--- config.mk ---
export PLATFORM = asap7
export DESIGN_NAME = boot_port_router
export DESIGN_NICKNAME = d
export VERILOG_FILES = /design/src/rtl/boot_pkg.sv /design/src/rtl/byte_skid_reg.sv /design/src/rtl/boot_port_router.sv
export SDC_FILE = /design/constraint.sdc
export NUM_CORES = 1
export LEC_CHECK = 0
export ABC_AREA = 0
export BUFFER_PORTS_ARGS = -buffer_cell BUFx2_ASAP7_75t_R
export CAP_MARGIN = 20
export CORE_MARGIN = 1
export CORE_UTILIZATION = 35
export CORNER = TC
export DETAILED_ROUTE_END_ITERATION = 10
export SLEW_MARGIN = 30
export SYNTH_ARGS = -nofsm -noshare
export SYNTH_HDL_FRONTEND = slang
export SYNTH_HIERARCHICAL = 1
export SYNTH_MINIMUM_KEEP_SIZE = 0
export SYNTH_SLANG_ARGS = --single-unit
--- constraint.sdc ---
# times in ps, capacitances in fF
create_clock -name clk -period 300 [get_ports clk]
set_input_delay 45 -clock clk [delete_from_list [all_inputs] [get_ports clk]]
set_output_delay 45 -clock clk [all_outputs]
set_load 5 [all_outputs]
--- src/rtl/boot_pkg.sv ---
// Shared definitions for the boot port router: magic byte default and source encodings.
package boot_pkg;

  localparam logic [7:0] MAGIC_BYTE_DEFAULT = 8'hbc;

  localparam logic [1:0] SRC_I2C = 2'd0;
  localparam logic [1:0] SRC_U0  = 2'd1;
  localparam logic [1:0] SRC_U1  = 2'd2;

  // The state encoding is the sel output encoding, so sel is the state register itself.
  typedef enum logic [1:0] {
    SEL_I2C = SRC_I2C,
    SEL_U0  = SRC_U0,
    SEL_U1  = SRC_U1
  } sel_state_e;

endpackage

--- src/rtl/byte_skid_reg.sv ---
// One-entry valid/ready holding register with a synchronous flush that drops any pending byte.
module byte_skid_reg (
  input  logic       clk,
  input  logic       reset_n,
  input  logic       flush,
  input  logic       in_valid,
  input  logic [7:0] in_data,
  output logic       in_ready,
  output logic       out_valid,
  output logic [7:0] out_data,
  input  logic       out_ready
);

  logic       valid_q, valid_d;
  logic [7:0] data_q,  data_d;

  // Accept when empty or when the current byte leaves this cycle: full rate with out_ready high.
  assign in_ready = !valid_q || out_ready;

  // NOTE: defaults first so every path assigns valid_d/data_d and no latch is inferred.
  always_comb begin
    valid_d = valid_q;
    data_d  = data_q;
    if (flush) begin
      valid_d = 1'b0;
    end else begin
      if (valid_q && out_ready) valid_d = 1'b0;
      if (in_valid && in_ready) begin
        valid_d = 1'b1;
        data_d  = in_data;
      end
    end
  end

  // NOTE: the data byte is reset too, because bl_in_data must read 0 while reset_n is low.
  always_ff @(posedge clk or negedge reset_n) begin
    if (!reset_n) begin
      valid_q <= 1'b0;
      data_q  <= 8'h00;
    end else begin
      // NOTE: non-blocking for all state so every flop samples pre-edge values.
      valid_q <= valid_d;
      data_q  <= data_d;
    end
  end

  assign out_valid = valid_q;
  assign out_data  = data_q;

endmodule

--- src/rtl/boot_port_router.sv ---
// Routes one of I2C / UART0 / UART1 to the SPI bootloader: magic-byte lock-in,
// break and idle-timeout bootloader resets, registered RX stage, combinational TX return.
module boot_port_router
  import boot_pkg::*;
#(
  parameter logic [7:0]  MAGIC_BYTE     = MAGIC_BYTE_DEFAULT,
  parameter int unsigned TIMEOUT_CYCLES = 12000000,
  parameter int unsigned CNT_W          = 24
) (
  input  logic       clk,
  input  logic       reset_n,
  input  logic       u0_rx_valid,
  input  logic [7:0] u0_rx_data,
  output logic       u0_rx_ready,
  input  logic       u0_rx_break,
  output logic       u0_tx_valid,
  output logic [7:0] u0_tx_data,
  input  logic       u0_tx_ready,
  output logic       u0_tx_oe,
  input  logic       u1_rx_valid,
  input  logic [7:0] u1_rx_data,
  output logic       u1_rx_ready,
  input  logic       u1_rx_break,
  output logic       u1_tx_valid,
  output logic [7:0] u1_tx_data,
  input  logic       u1_tx_ready,
  input  logic       i2c_rx_valid,
  input  logic [7:0] i2c_rx_data,
  output logic       i2c_rx_ready,
  output logic       i2c_tx_valid,
  output logic [7:0] i2c_tx_data,
  input  logic       i2c_tx_ready,
  output logic       bl_in_valid,
  output logic [7:0] bl_in_data,
  input  logic       bl_in_ready,
  input  logic       bl_out_valid,
  input  logic [7:0] bl_out_data,
  output logic       bl_out_ready,
  input  logic       bl_busy,
  output logic       bl_reset,
  output logic [1:0] sel
);

  localparam logic [CNT_W-1:0] CNT_LAST =
    CNT_W'((TIMEOUT_CYCLES == 0) ? 0 : TIMEOUT_CYCLES - 1);

  sel_state_e       state_q, state_d;
  logic [CNT_W-1:0] cnt_q, cnt_d;
  logic             bl_reset_q, bl_reset_d;
  logic             oe_q, oe_d;

  logic       skid_in_ready;
  logic       src_valid, src_break, src_beat;
  logic [7:0] src_data;
  logic       u0_magic, u1_magic, timeout_fire, state_chg;

  // Unselected UARTs are drained so their magic detector keeps seeing bytes.
  always_comb begin
    u0_rx_ready  = (state_q == SEL_U0)  ? skid_in_ready : 1'b1;
    u1_rx_ready  = (state_q == SEL_U1)  ? skid_in_ready : 1'b1;
    i2c_rx_ready = (state_q == SEL_I2C) ? skid_in_ready : 1'b0;
  end

  always_comb begin
    src_valid = 1'b0;
    src_data  = 8'h00;
    src_break = 1'b0;
    case (state_q)
      SEL_I2C: begin src_valid = i2c_rx_valid; src_data = i2c_rx_data; end
      SEL_U0:  begin src_valid = u0_rx_valid;  src_data = u0_rx_data;  src_break = u0_rx_break; end
      SEL_U1:  begin src_valid = u1_rx_valid;  src_data = u1_rx_data;  src_break = u1_rx_break; end
      default: ;
    endcase
  end

  assign src_beat = src_valid && skid_in_ready;

  always_comb begin
    u0_magic     = u0_rx_valid && u0_rx_ready && (u0_rx_data == MAGIC_BYTE) && (state_q != SEL_U0);
    u1_magic     = u1_rx_valid && u1_rx_ready && (u1_rx_data == MAGIC_BYTE) && (state_q == SEL_I2C);
    timeout_fire = (TIMEOUT_CYCLES != 0) && (state_q != SEL_I2C) && !src_beat && !bl_busy &&
                   (cnt_q == CNT_LAST);

    // u0 takes precedence over u1, and a lock-in takes precedence over a coincident timeout.
    state_d = state_q;
    if (u0_magic)          state_d = SEL_U0;
    else if (u1_magic)     state_d = SEL_U1;
    else if (timeout_fire) state_d = SEL_I2C;
    state_chg = (state_d != state_q);

    cnt_d = '0;
    if (state_q != SEL_I2C && !state_chg && !src_beat && !bl_busy)
      cnt_d = cnt_q + 1'b1;

    bl_reset_d = state_chg || src_break;
    oe_d       = oe_q || (state_d == SEL_U0);
  end

  always_ff @(posedge clk or negedge reset_n) begin
    if (!reset_n) begin
      state_q    <= SEL_I2C;
      cnt_q      <= '0;
      bl_reset_q <= 1'b0;
      oe_q       <= 1'b0;
    end else begin
      state_q    <= state_d;
      cnt_q      <= cnt_d;
      bl_reset_q <= bl_reset_d;
      oe_q       <= oe_d;
    end
  end

  // A state change flushes the stage, which also discards a byte the old source offers that cycle.
  byte_skid_reg u_skid (
    .clk       (clk),
    .reset_n   (reset_n),
    .flush     (state_chg),
    .in_valid  (src_valid),
    .in_data   (src_data),
    .in_ready  (skid_in_ready),
    .out_valid (bl_in_valid),
    .out_data  (bl_in_data),
    .out_ready (bl_in_ready)
  );

  always_comb begin
    u0_tx_valid  = bl_out_valid && (state_q == SEL_U0);
    u1_tx_valid  = bl_out_valid && (state_q == SEL_U1);
    i2c_tx_valid = bl_out_valid && (state_q == SEL_I2C);
    u0_tx_data   = bl_out_data;
    u1_tx_data   = bl_out_data;
    i2c_tx_data  = bl_out_data;
    case (state_q)
      SEL_U0:  bl_out_ready = u0_tx_ready;
      SEL_U1:  bl_out_ready = u1_tx_ready;
      default: bl_out_ready = i2c_tx_ready;
    endcase
  end

  assign sel      = state_q;
  assign bl_reset = bl_reset_q;
  assign u0_tx_oe = oe_q;

endmodule

==> results of run 1 <==
## registers in the layout (all words and copies together), names as in the netlist
register	cells
cnt_q	24
sel	2
u_skid/out_valid	1
u0_tx_oe	1
u_skid/out_data	8
bl_reset	1
## worst max-delay path, stage by stage, from the launching register on
cell and delay, ps:
DFFASRHQNx1 65, OR5x2 69, OR4x2 64, OR4x1 54, OAI21x1 17, AND3x2 28
## Yosys cell counts (all sizes together)
| master | n | area, um^2 |
|---|---|---|
| TIEHI | 2 | 0.0875 |
| OAI21 | 7 | 0.816 |
| NAND3 | 3 | 0.612 |
| AO22 | 9 | 1.18 |
| BUF | 39 | 3.22 |
| INV | 26 | 1.17 |
| OR3 | 14 | 1.22 |
| AOI21 | 3 | 0.350 |
| OR2 | 3 | 0.350 |
| OR5 | 2 | 0.233 |
| NOR2 | 5 | 0.437 |
| AND3 | 22 | 1.97 |
| AND4 | 12 | 1.22 |
| DFFASRHQN | 37 | 14.0 |
| OA211 | 2 | 0.233 |
| AO21 | 23 | 2.13 |
| AOI221 | 1 | 0.204 |
| AO211 | 1 | 0.233 |
| NAND2 | 12 | 1.05 |
| AND2 | 22 | 1.98 |
| AO221 | 2 | 0.292 |
| XNOR2 | 2 | 0.335 |
| OR4 | 9 | 0.933 |
| NOR3 | 1 | 0.160 |
| XOR2 | 5 | 0.802 |
| AND5 | 2 | 0.233 |
## layout make-up
class | instances | area [um^2] | share of cell area
Tap cell | 72 | 2.10 | 0.0463
Inverter | 26 | 1.21 | 0.0267
Clock buffer | 7 | 0.612 | 0.0135
Sequential cell | 37 | 14.0 | 0.309
Tie cell | 37 | 1.62 | 0.0357
Multi-Input combinational cell | 162 | 17.4 | 0.383
Timing Repair Buffer | 100 | 8.44 | 0.186
## report_power, final
group	internal, mW	total (mW)	switching (mW)
registers	0.107	0.111	0.00409
clock network	0.0314	0.0771	0.0457
logic	0.0503	0.113	0.0624
total	0.188	0.300	0.112
## per-layer routing
| metal | vias to the layer above | GRT usage | share of wire | wire [um] |
|---|---|---|---|---|
| M1 | 1056 | - | - | - |
| M2 | 1419 | 0.134 | 0.38 | 273 |
| M3 | 128 | 0.113 | 0.47 | 338 |
| M4 | 88 | 0.0130 | 0.050 | 36 |
| M5 | 4 | 0.0421 | 0.094 | 67 |
| M6 | 0 | 0.000427 | 0 | 0 |
| M7 | - | 0 | 0 | 0 |
## metrics by stage
step                      setup TNS (ps)  power, mW  std cells
after detailed placement            -380      0.222        424
after floorplan                     -244      0.205        301
final                              -96.1      0.300        441
after global placement              -335      0.221        424
after CTS                          -74.3      0.298        437
after global routing                -231      0.311        441
## what timing repair did
action                                  in CTS  in global routing
pin swaps                                    6                 10
resized for setup                            6                  9
setup buffers                                6                  4
hold endpoints to repair                     0                  0
endpoints found under the setup margin      23                 20
## worst max-delay path by stage
stage / start / end / slack [ps] / cells past startpoint
final: cnt_q[1] / cnt_q[22] / -15 / 5
after global routing: cnt_q[3] / cnt_q[22] / -20 / 5
after CTS: cnt_q[0] / cnt_q[15] / -13 / 6
after detailed placement: cnt_q[4] / cnt_q[15] / -29 / 6
after global placement: cnt_q[4] / cnt_q[15] / -27 / 6
after floorplan: cnt_q[1] / u_skid/out_data[0] / -21 / 9
## cells by family after synthesis
kind of cell,after synthesis,share of synthesized area
buffers and inverters,65,0.124
XOR/XNOR,7,0.0320
other,2,0.00247
AND/OR/NAND/NOR,107,0.293
AO/OA/AOI/OAI,48,0.153
flip-flops,37,0.395
==> impl_metrics.tcl, run 1 <==
set metrics [dict create \
    min_to "bl_reset" \
    first_iter_violations 32 \
    holdBufCountCts 0 \
    design_area_um2 45.4 \
    r2r-end "cnt_q[22]" \
    worst_pin_slew_ps 169 \
    fin_util 0.467 \
    first_pass_iters 3 \
    power_density_nw_per_um2 6620 \
    peakVddDrop_v 0.00256 \
    violations "negative setup slack" \
    whs_ps 13.8 \
    timing.final.hold_violations 0 \
    critPathLaunchType "register" \
    initial_core_util 0.365 \
    syn2layout_area_growth_pct 27.9 \
    overflow 0 \
    vias 2695 \
    dieWidth_um 12.1 \
    layout-drive-gt1-share 0.439 \
    row_count 36 \
    nNetsFinal 414 \
    period_share 1.05 \
    status "finished, violations left" \
    drc 0 \
    yosysSeqAreaShare 0.395 \
    end_kind "register" \
    final_cell_mix "59 x BUFx2, 39 x BUFx3, 37 x DFFASRHQNx1, 37 x TIEHIx1, 23 x INVx1" \
    path_clk_slew_ps 33 \
    fin_skew_ps 4.24 \
    critPathMaxFanout 8 \
    synth_seq_cells 37 \
    mostFrequentLayoutCell "BUFx2" \
    fillers 519 \
    cts_buffer_depth 2 \
    clkLatencyLatePin_ps 52 \
    required_ps 336 \
    grt_pass1_wl_mm 1.18 \
    place_hpwl_um 564 \
    wire_per_inst_um 1.62 \
    slew_violations 0 \
    reg2regPathDepth 5 \
    fin_crit_ps 315 \
    hold_depth 2 \
    dpl_cell_area_um2 43.1 \
    vias_per_cell 6.11 \
    io_buffers 56 \
    cts_made_buffers 5 \
    insertedDiodeCount 0 \
    die_h_um 12.1 \
    rsz0062_at_grt "true" \
    crit_type "register to register" \
    syn_area_um2 35.5 \
    postRouteWirelength_um 716 \
    arrival_ps 350 \
    drv_cap 0 \
    grt_max_degree 38 \
    grt.total_usage 0.0612 \
    ant_nets 0 \
    max_slew_margin 0.473 \
    cts-root-buf "BUFx2" \
    place_congestion 0.568 \
    clkSinkCount 37 \
    cts_tree "built" \
    syn_inst 266 \
    yosysWarnings 33 \
    die-area_um2 146 \
    rrSetupSlack_ps -15 \
    min_from "u1_rx_break" \
    leakage_nw 37.7 \
    io_pins 89 \
    layout_setup_ws_ps -14.5 \
    post-place-ws_ps -29.4 \
    cts.htree.levels 2 \
    avgSynthCellArea_um2 0.133 \
    hold_path_class "input pin to register" \
    grt_pass1_vias 2615 \
    report.final.setup_viol 16 \
    core_um2 97.1 \
    r2r-start "cnt_q[1]" \
    synth_cell_type_count 37 \
    timing.fmax_ghz 3.18 \
]
No activity file was read; power rests on OpenSTA's default activity.
==> run 2, diff against run 1 <==
==> constraint.sdc (replaced) <==
# times in ps, capacitances in fF
create_clock -name clk -period 290 [get_ports clk]
set_input_delay 43.5 -clock clk [delete_from_list [all_inputs] [get_ports clk]]
set_output_delay 43.5 -clock clk [all_outputs]
set_load 5 [all_outputs]
==> impl_metrics.tcl, run 2 (synthesis gave the netlist of run 1 again) <==
set metrics [dict create \
    required_ps 326 \
    r2r-start "cnt_q[2]" \
    ant_nets 0 \
    worst_pin_slew_ps 182 \
    drc 0 \
    first_pass_iters 4 \
    first_iter_violations 53 \
    layout-drive-gt1-share 0.449 \
    fin_skew_ps 5.05 \
    grt_max_degree 38 \
    io_pins 89 \
    whs_ps 7.38 \
    cts_made_buffers 5 \
    vias_per_cell 6.20 \
    cts_tree "built" \
    layout_setup_ws_ps -32.3 \
    critPathLaunchType "register" \
    status "finished, violations left" \
    rrSetupSlack_ps -32 \
    placedCellCount 425 \
    reg2regPathDepth 6 \
    cts.htree.levels 2 \
    drt-m2-wl_um 295 \
    final_cell_mix "56 x BUFx2, 50 x BUFx3, 37 x DFFASRHQNx1, 37 x TIEHIx1, 23 x INVx1" \
    power_density_nw_per_um2 6830 \
    place_hpwl_um 567 \
    clkSinkCount 37 \
    dr_wl_m3_um 343 \
    core_um2 97.1 \
    slew_violations 0 \
    critPathMaxFanout 9 \
    grt_pass1_wl_mm 1.18 \
    design_area_um2 46.2 \
    leakage_nw 39.5 \
    post-place-ws_ps -31.3 \
    hold_path_class "input pin to asynchronous set/reset pin" \
    r2r-end "cnt_q[22]" \
    overflow 0 \
    path_clk_slew_ps 34 \
    io_buffers 56 \
    wl_m4_um 65 \
    crit_type "register to register" \
    instances_no_fill 451 \
    largest_reg_flops 24 \
    die-area_um2 146 \
    row_count 36 \
    nNetsFinal 424 \
    max_slew_margin 0.432 \
    dpl_cell_area_um2 43.3 \
    syn2layout_area_growth_pct 30.1 \
    vias 2797 \
    drv_cap 0 \
    grt_pass1_vias 2574 \
    cts-root-buf "BUFx2" \
    regMostFlops "cnt_q" \
    timing.fmax_ghz 3.10 \
    postRouteWirelength_um 751 \
    cts_buffer_depth 2 \
    fin_util 0.475 \
    place_congestion 0.576 \
    rsz0062_at_grt "true" \
    report.final.setup_viol 34 \
    grt.total_usage 0.0606 \
    clkLatencyLatePin_ps 52 \
    arrival_ps 358 \
    peakVddDrop_v 0.00253 \
    mostFrequentLayoutCell "BUFx2" \
    timing.final.hold_violations 0 \
    violations "negative setup slack" \
    initial_core_util 0.365 \
    die_h_um 12.1 \
    insertedDiodeCount 0 \
    period_share 1.11 \
    dieWidth_um 12.1 \
    wire_per_inst_um 1.67 \
    fin_crit_ps 322 \
    end_kind "register" \
]
[run 2: changes by cell type in the layout (fill, tap and decap cells not counted), sizes merged]
| cell | change |
|---|---|
| BUF | +9 |
| INV | +1 |
[run 2: cell type report]
class                      count  area (um^2)
fill                         545         50.9
multi-input combinational    162         17.2
sequential                    37         14.0
timing repair buffer         110         9.40
tap                           72         2.10
tie                           37         1.62
inverter                      26         1.21
clock buffer                   6        0.539
clock inverter                 1       0.0875
[run 2: power by group]
group          switching (mW)  internal (mW)
Combinational          0.0660         0.0549
Sequential            0.00414          0.110
Clock                  0.0493         0.0308
[run 2: how the worst max path moves through the flow]
stage | from | end | slack [ps] | cells after the start
floorplan | cnt_q[1] | u_skid/out_data[0] | -31 | 9
global placement | cnt_q[2] | u_skid/out_data[0] | -26 | 7
detailed placement | cnt_q[2] | u_skid/out_data[0] | -31 | 7
CTS | cnt_q[4] | cnt_q[22] | -32 | 6
global route | cnt_q[2] | cnt_q[22] | -37 | 6
finish | cnt_q[2] | cnt_q[22] | -32 | 6
[run 2: per-layer routing]
metal / up-vias / GRT usage
M1: 1075 / -
M2: 1500 / 0.140
M3: 146 / 0.112
M4: 64 / 0.0174
M5: 12 / 0.0283
M6: 0 / 0.00128
M7: - / 0
[run 2: stage by stage]
step	TNS [ps]	power, mW
detailed placement	-434	0.232
finish	-551	0.315
CTS	-373	0.314
floorplan	-410	0.212
global placement	-368	0.231
global route	-757	0.327
[run 2: repair_timing]
| item | 4_1_cts | 5_1_grt |
|---|---|---|
| hold buffers | 0 | 0 |
| endpoints found under the hold margin | 0 | 0 |
| cloned | 0 | 2 |
| resized for setup | 7 | 9 |
| endpoints found under the setup margin | 22 | 30 |
| pin swaps | 6 | 16 |
| setup buffers | 9 | 8 |
[run 2: worst max-delay path, stage by stage, from the launching register on]
cell,delay (ps)
DFFASRHQNx1,69
OR5x1,71
OR4x1,47
BUFx6f,23
OR4x1,48
OAI21x1,16
AND3x2,28
==> run 3, diff against run 2 <==
--- a/config.mk
+++ b/config.mk
@@ -8,10 +8,13 @@
 export ABC_AREA = 0
 export BUFFER_PORTS_ARGS = -buffer_cell BUFx2_ASAP7_75t_R
 export CAP_MARGIN = 20
+export CORE_ASPECT_RATIO = 1.2
 export CORE_MARGIN = 1
-export CORE_UTILIZATION = 35
+export CORE_UTILIZATION = 52
 export CORNER = TC
 export DETAILED_ROUTE_END_ITERATION = 10
+export GPL_TIMING_DRIVEN = 0
+export PLACE_DENSITY = 0.82
 export SLEW_MARGIN = 30
 export SYNTH_ARGS = -nofsm -noshare
 export SYNTH_HDL_FRONTEND = slang
==> impl_metrics.tcl, run 3 (synthesis gave the netlist of run 1 again) <==
set metrics [dict create \
    status "finished, violations left" \
    violations "negative setup slack" \
    critPathLaunchType "register" \
    required_ps 325 \
    critPathMaxFanout 9 \
    regMostFlops "cnt_q" \
    power_density_nw_per_um2 6900 \
    cts_tree "built" \
    dieWidth_um 9.54 \
    wire_per_inst_um 1.72 \
    clkSinkCount 37 \
    largest_reg_flops 24 \
    cts.htree.levels 2 \
    postRouteWirelength_um 833 \
    row_count 33 \
    max_slew_margin 0.496 \
    cts_buffer_depth 2 \
    grt.total_usage 0.0956 \
    dpl_cell_area_um2 44.9 \
    hold_path_class "input pin to register" \
    placedCellCount 447 \
    instances_no_fill 484 \
    whs_ps 12.7 \
    design_area_um2 48.9 \
    layout_setup_ws_ps -25.4 \
    overflow 0 \
    first_iter_violations 49 \
    rsz0062_at_grt "true" \
    leakage_nw 41.0 \
    fin_skew_ps 5.17 \
    io_pins 89 \
    drc 0 \
    cts-root-buf "BUFx2" \
    cts_made_buffers 5 \
    timing.fmax_ghz 3.17 \
    nNetsFinal 463 \
    grt_pass1_vias 2928 \
    peakVddDrop_v 0.00209 \
    grt_pass1_wl_mm 1.29 \
    vias_per_cell 6.17 \
    layout-drive-gt1-share 0.502 \
    fin_tns_setup_ps -314 \
    fin_crit_ps 315 \
    path_clk_slew_ps 32 \
    mostFrequentLayoutCell "BUFx2" \
    fin_util 0.731 \
    period_share 1.09 \
    die-area_um2 105 \
    place_congestion 0.528 \
    post-place-ws_ps -46.2 \
    holdBufCountCts 0 \
    ant_nets 0 \
    clkLatencyLatePin_ps 53 \
    report.final.setup_viol 17 \
    initial_core_util 0.531 \
    die_h_um 11.0 \
    core_um2 66.9 \
    vias 2985 \
    first_pass_iters 4 \
    worst_pin_slew_ps 161 \
    io_buffers 80 \
    final_cell_mix "110 x BUFx2, 37 x DFFASRHQNx1, 37 x TIEHIx1, 31 x BUFx3, 23 x INVx1" \
    crit_type "register to register" \
    insertedDiodeCount 0 \
    arrival_ps 350 \
    syn2layout_area_growth_pct 37.7 \
    place_hpwl_um 613 \
    grt_max_degree 38 \
    total_power_uw 337 \
    timing.final.hold_violations 0 \
    end_kind "register" \
    drv_cap 0 \
    fillers 362 \
    slew_violations 0 \
]
[run 3: worst max-delay path, stage by stage, from the launching register on]
cell         delay, ps
DFFASRHQNx1         66
OR5x1               52
BUFx6f              23
OR4x1               39
BUFx6f              23
OR4x1               49
OAI21x1             16
AND3x2              29
[run 3: metal layers]
layer,GRT usage,vias to the layer above,routed length [um]
M6,0,0,0
M5,0.0548,0,72
M2,0.181,1543,247
M4,0.0245,73,76
M3,0.206,215,437
M7,0,-,0
M1,-,1154,-
[run 3: worst paths after layout]
path	start	to	slack, ps	depth (start not counted)
worst max-delay path	cnt_q[3]	cnt_q[20]	-25	7
worst min-delay path	u1_rx_break	bl_reset	13	2
worst max register to register	cnt_q[3]	cnt_q[20]	-25	7
worst min register to register	u_skid/out_data[4]	u_skid/out_data[4]	70	2
max in group asynchronous	reset_n	sel[1]	239	1
min in group asynchronous	reset_n	cnt_q[5]	17	1
[run 3: report_power, final]
part           internal [mW]  switching [mW]  total (mW)
combinational         0.0648          0.0790       0.144
clock                 0.0325          0.0468      0.0792
sequential             0.110         0.00367       0.114
[run 3: final cells by class]
class / count / area (um^2) / area share
Buffer: 35 / 3.09 / 0.0632
Sequential cell: 37 / 14.0 / 0.287
Clock buffer: 7 / 0.612 / 0.0125
Tap cell: 66 / 1.92 / 0.0394
Multi-Input combinational cell: 162 / 17.2 / 0.352
Inverter: 26 / 1.25 / 0.0257
Timing Repair Buffer: 113 / 9.10 / 0.186
Tie cell: 37 / 1.62 / 0.0331
Timing Repair inverter: 1 / 0.0583 / 0.00119
[run 3: what timing repair did]
action | CTS | global route
endpoints found under the setup margin | 35 | 38
resized for setup | 24 | 10
pin swaps | 16 | 16
cloned | 3 | 1
setup buffers | 24 | 8
